$ cat config.mk
export PLATFORM = ihp-sg13g2
export DESIGN_NAME = onehot_write_port
export DESIGN_NICKNAME = d
export VERILOG_FILES = /design/src/rtl/onehot_write_port.sv
export SDC_FILE = /design/constraint.sdc
export NUM_CORES = 1
export LEC_CHECK = 0
export ABC_AREA = 1
export BUFFER_PORTS_ARGS = -buffer_cell sg13g2_buf_2
export CAP_MARGIN = 5
export CORE_MARGIN = 17
export CORE_UTILIZATION = 40
export CTS_CLUSTER_SIZE = 4
export DETAILED_ROUTE_END_ITERATION = 12
export SLEW_MARGIN = 20
export SYNTH_ARGS = -nofsm -noshare
export SYNTH_HDL_FRONTEND = slang
export SYNTH_SLANG_ARGS = --single-unit
$ cat constraint.sdc
create_clock -name clk_i -period 0.8 [get_ports clk_i]
set_input_delay 0.04 -clock clk_i [delete_from_list [all_inputs] [get_ports clk_i]]
set_output_delay 0.04 -clock clk_i [all_outputs]
set_load 0.01 [all_outputs]
$ cat src/rtl/onehot_write_port.sv
// rtl/onehot_write_port.sv - single-request write port committing through a registered one-hot select
//
// Accepts one write at a time over a valid/ready handshake, registers the
// binary address as a one-hot select, then commits the data into exactly one
// register of the bank using an AND-mask built from that select.
//
// Ports:
//   clk_i         in   1                  clock, rising edge
//   rst_i         in   1                  asynchronous active-low reset
//   wr_valid_i    in   1                  write request valid
//   wr_ready_o    out  1                  high when a request can be accepted
//   wr_addr_i     in   ADDR_W             binary register index
//   wr_data_i     in   DATA_W             write data
//   wr_ack_o      out  1                  1-cycle pulse: write committed
//   wr_err_o      out  1                  1-cycle pulse: address out of range, nothing written
//   oh_wr_addr_o  out  NUM_REGS           registered one-hot select, zero when idle
//   regs_o        out  NUM_REGS*DATA_W    register bank, reg k at [k*DATA_W +: DATA_W]

module onehot_write_port #(
    parameter int  NUM_REGS = 4,
    parameter int  DATA_W   = 8,
    localparam int ADDR_W   = (NUM_REGS > 1) ? $clog2(NUM_REGS) : 1
) (
    input  logic                         clk_i,
    input  logic                         rst_i,
    input  logic                         wr_valid_i,
    output logic                         wr_ready_o,
    input  logic [ADDR_W-1:0]            wr_addr_i,
    input  logic [DATA_W-1:0]            wr_data_i,
    output logic                         wr_ack_o,
    output logic                         wr_err_o,
    output logic [NUM_REGS-1:0]          oh_wr_addr_o,
    output logic [NUM_REGS*DATA_W-1:0]   regs_o
);

    typedef enum logic [1:0] {
        S_IDLE   = 2'd0,
        S_DECODE = 2'd1,
        S_COMMIT = 2'd2
    } state_t;

    state_t                       state;
    state_t                       next_state;

    logic [ADDR_W-1:0]            addr_q;
    logic [DATA_W-1:0]            data_q;
    logic [NUM_REGS-1:0]          oh_q;
    logic [NUM_REGS-1:0]          oh_dec;
    logic                         ack_q;
    logic                         err_q;
    logic [NUM_REGS*DATA_W-1:0]   regs_q;
    logic [NUM_REGS*DATA_W-1:0]   regs_next;

    // State register
    always_ff @(posedge clk_i or negedge rst_i) begin
        if (!rst_i) begin
            state <= S_IDLE;
        end else begin
            state <= next_state;
        end
    end

    // Next-state logic; ready depends on state only so there is no
    // combinational path from wr_valid_i to wr_ready_o.
    always_comb begin
        next_state = state;
        wr_ready_o = 1'b0;
        case (state)
            S_IDLE: begin
                wr_ready_o = 1'b1;
                if (wr_valid_i) begin
                    next_state = S_DECODE;
                end
            end
            S_DECODE: begin
                next_state = S_COMMIT;
            end
            S_COMMIT: begin
                next_state = S_IDLE;
            end
            default: begin
                next_state = S_IDLE;
            end
        endcase
    end

    // Address decode: only indices below NUM_REGS have a select bit, so an
    // out-of-range address naturally decodes to all zeros.
    always_comb begin
        oh_dec = '0;
        for (int k = 0; k < NUM_REGS; k++) begin
            oh_dec[k] = (addr_q == ADDR_W'(k));
        end
    end

    // Masked update: each register either keeps its value or takes data_q,
    // chosen by its own select bit.
    always_comb begin
        regs_next = regs_q;
        for (int k = 0; k < NUM_REGS; k++) begin
            regs_next[k*DATA_W +: DATA_W] =
                (regs_q[k*DATA_W +: DATA_W] & ~{DATA_W{oh_q[k]}}) |
                (data_q & {DATA_W{oh_q[k]}});
        end
    end

    // Datapath and registered outputs
    always_ff @(posedge clk_i or negedge rst_i) begin
        if (!rst_i) begin
            addr_q <= '0;
            data_q <= '0;
            oh_q   <= '0;
            ack_q  <= 1'b0;
            err_q  <= 1'b0;
            regs_q <= '0;
        end else begin
            ack_q <= 1'b0;
            err_q <= 1'b0;
            case (state)
                S_IDLE: begin
                    if (wr_valid_i) begin
                        addr_q <= wr_addr_i;
                        data_q <= wr_data_i;
                    end
                end
                S_DECODE: begin
                    oh_q <= oh_dec;
                end
                S_COMMIT: begin
                    regs_q <= regs_next;
                    ack_q  <= |oh_q;
                    err_q  <= ~|oh_q;
                    oh_q   <= '0;
                end
                default: begin
                    oh_q <= '0;
                end
            endcase
        end
    end

    assign wr_ack_o     = ack_q;
    assign wr_err_o     = err_q;
    assign oh_wr_addr_o = oh_q;
    assign regs_o       = regs_q;

endmodule
==> flow_metrics.env <==
export IMPL_die_area_um2=17700
export IMPL_htree_levels=3
export IMPL_yosys_top_cells_area="dfrbpq_1, nand2_1, nand3_1"
export IMPL_synth_ff_latch_count=50
export IMPL_io_buffers=51
export IMPL_yosysTopAreaCell="dfrbpq_1"
export IMPL_hold_end="data_q[3]"
export IMPL_clock_fmax_mhz=1270
export IMPL_setup_tns_ps=0
export IMPL_design_portCount=52
export IMPL_grt_pass1_vias=1780
export IMPL_holdWs_ps=38.0
export IMPL_hold_viol=0
export IMPL_outcome="finished clean"
export IMPL_cts_tree="built"
export IMPL_initial_core_util_pct=42.2
export IMPL_nets=326
export IMPL_ir_drop_mv=23.7
export IMPL_finalSetupViolations=0
export IMPL_clock_skew_final_ps=2.70
export IMPL_min_period_ps=785
export IMPL_path_max_fanout=8
export IMPL_ys_dominant_reg_cell="dfrbpq_1"
export IMPL_post_dp_hpwl_um=5590
export IMPL_insertion_delay_ps=230
export IMPL_area_growth_pct=26.8
export IMPL_die_y_um=133
export IMPL_slew_viol_final=0
export IMPL_drc=0
export IMPL_wl_um=7810
export IMPL_coreArea_um2=9300
export IMPL_vias=1732
export IMPL_cts_sinks=50
export IMPL_cts_clk_slew_worst_paths_ps=50
export IMPL_placed_cells=287
export IMPL_synth_net_count=233
export IMPL_antenna_diode_count=0
export IMPL_synth_seq_area_share_pct=62.4
export IMPL_drt_initial_drc_count=135
export IMPL_drv_fanout=0
export IMPL_grt_util_all_layers_pct=6.18
export IMPL_first_pass_iters=4
export IMPL_min_period_over_period_pct=98.1
export IMPL_syn_inst=220
export IMPL_grt_first_pass_wirelength_um=11800
export IMPL_cts_root_buf="buf_4"
export IMPL_fin_util_pct=53.5
export IMPL_timing_slew_headroom_pct=91.1
export IMPL_num_rows=25
export IMPL_avgRoutedWirePerCell_um=24.6
export IMPL_synth_top_area_share_pct=62.4
export IMPL_dp_slack_ps=-39.8
export IMPL_max_cap_viol_count=0
export IMPL_fin_ws_ps=15.1
export IMPL_die_x_um=133
export IMPL_worst_setup_path_type="reg -> reg"
export IMPL_tightest_slew_ps=222
export IMPL_post_drt_via_cell_ratio=5.46
export IMPL_fin_cells=317
export IMPL_yosysWarnings=1
export IMPL_synth_most_common_cell="nand2_1"
export IMPL_antenna_found_initial=0
export IMPL_worstSetupEndpointType="register"
export IMPL_numCtsBuffers=9
export IMPL_grt_overflow=0
export IMPL_pwr_density_cell_nw_per_um2=1550
export IMPL_ys_types=13
export IMPL_required_ps=910
export IMPL_grt_max_degree=9
export IMPL_r2r_start="state[1]"
export IMPL_cts_buffer_depth=2
export IMPL_regToRegSetupSlack_ps=20
export IMPL_rr_endpoint="regs_o[13]"
export IMPL_gp_congestion=0.491
export IMPL_tapCellCount=0
export IMPL_hold_class="in -> reg"
export IMPL_synth_area_per_cell_um2=17.8
export IMPL_start_kind="register"
export IMPL_drive_gt1_share_pct=32.8
export IMPL_cp_data_arrival_time_ps=900
export IMPL_hp_start="wr_valid_i"
export IMPL_grt_setup_unrepaired="true"
export IMPL_synth_top_cells_by_count="nand2_1, dfrbpq_1, nand3_1"
export IMPL_holdPathStages=3
export IMPL_syn_area_um2=3920
export IMPL_leakage_nw=299
export IMPL_drtAntennaViolNets=0
export IMPL_reg2reg_depth=5
==> cell type report <==
| class | count | area, um^2 |
|---|---|---|
| repair buffers | 96 | 1070 |
| fillers | 535 | 4320 |
| inverters | 6 | 39.9 |
| multi-input cells | 150 | 1240 |
| flip-flops and latches | 50 | 2460 |
| clock buffers | 9 | 131 |
| clock inverters | 6 | 32.7 |
==> state kept, by name, summed over array words and instances (netlist names) <==
register and count:
regs_o 32, wr_ack_o 1, addr_q 2, state 2, oh_wr_addr_o 4, data_q 8, wr_err_o 1
==> stage by stage <==
step | area (um^2) | total power, W
floorplan | 3920 | 0.00580
global placement | 4430 | 0.00661
detailed placement | 4430 | 0.00665
CTS | 4770 | 0.00767
global route | 4980 | 0.00813
finish | 4980 | 0.00772
==> power breakdown <==
part           total, W  internal [W]  switching (W)
registers       0.00507       0.00462       0.000442
logic           0.00167      0.000863       0.000809
clock network  0.000979      0.000437       0.000542
==> how the worst max path moves through the flow <==
| stage | from | endpoint | slack (ps) | depth (start not counted) |
|---|---|---|---|---|
| after floorplan | state[1] | wr_err_o | 30 | 4 |
| after global placement | state[1] | regs_o[2] | -10 | 5 |
| after detailed placement | state[1] | regs_o[8] | -40 | 5 |
| after CTS | state[1] | regs_o[13] | 6 | 5 |
| after global routing | state[1] | regs_o[6] | -40 | 6 |
| final | state[1] | regs_o[13] | 20 | 5 |
==> critical path, cell delays in order (launching register included) <==
cell and delay [ps]:
dfrbpq_2 230, buf_2 110, nand3_1 110, buf_4 130, nand2_1 40, nand2_1 50
==> per-layer routing <==
metal | track usage (%) | part of all wire (%) | vias up | wire length (um)
Metal3 | 9.66 | 44 | 17 | 3460
Metal4 | 0 | 1.9 | 0 | 147
Metal1 | - | - | 947 | -
Metal5 | 0 | 0 | - | 0
Metal2 | 15.8 | 54 | 768 | 4210
==> cells by family after synthesis <==
kind of cell           synth area share (%)
flip-flops                             62.4
AO/OA/AOI/OAI                         0.231
buffers and inverters                  7.07
AND/OR/NAND/NOR                        30.3
==> cell usage in the layout (no fill, tap or decap) <==
cell / n
inv_2: 1
buf_4: 13
buf_8: 9
nor2_2: 3
buf_1: 12
nand2_2: 12
nand3_1: 50
a21oi_1: 1
dfrbpq_2: 4
inv_1: 10
and3_1: 1
inv_4: 1
nor2_1: 2
nand2_1: 81
dfrbpq_1: 46
dlygate4sd3_1: 10
buf_2: 61
==> repair_timing <==
item | CTS | global route
hold buffers | 10 | 0
gates resized for setup | 4 | 31
hold endpoints to repair | 10 | 0
endpoints found under the setup margin | 36 | 43
pin swaps | 1 | 4
gates cloned | 0 | 0
setup buffers | 1 | 5
No activity file was read; power rests on OpenSTA's default activity.
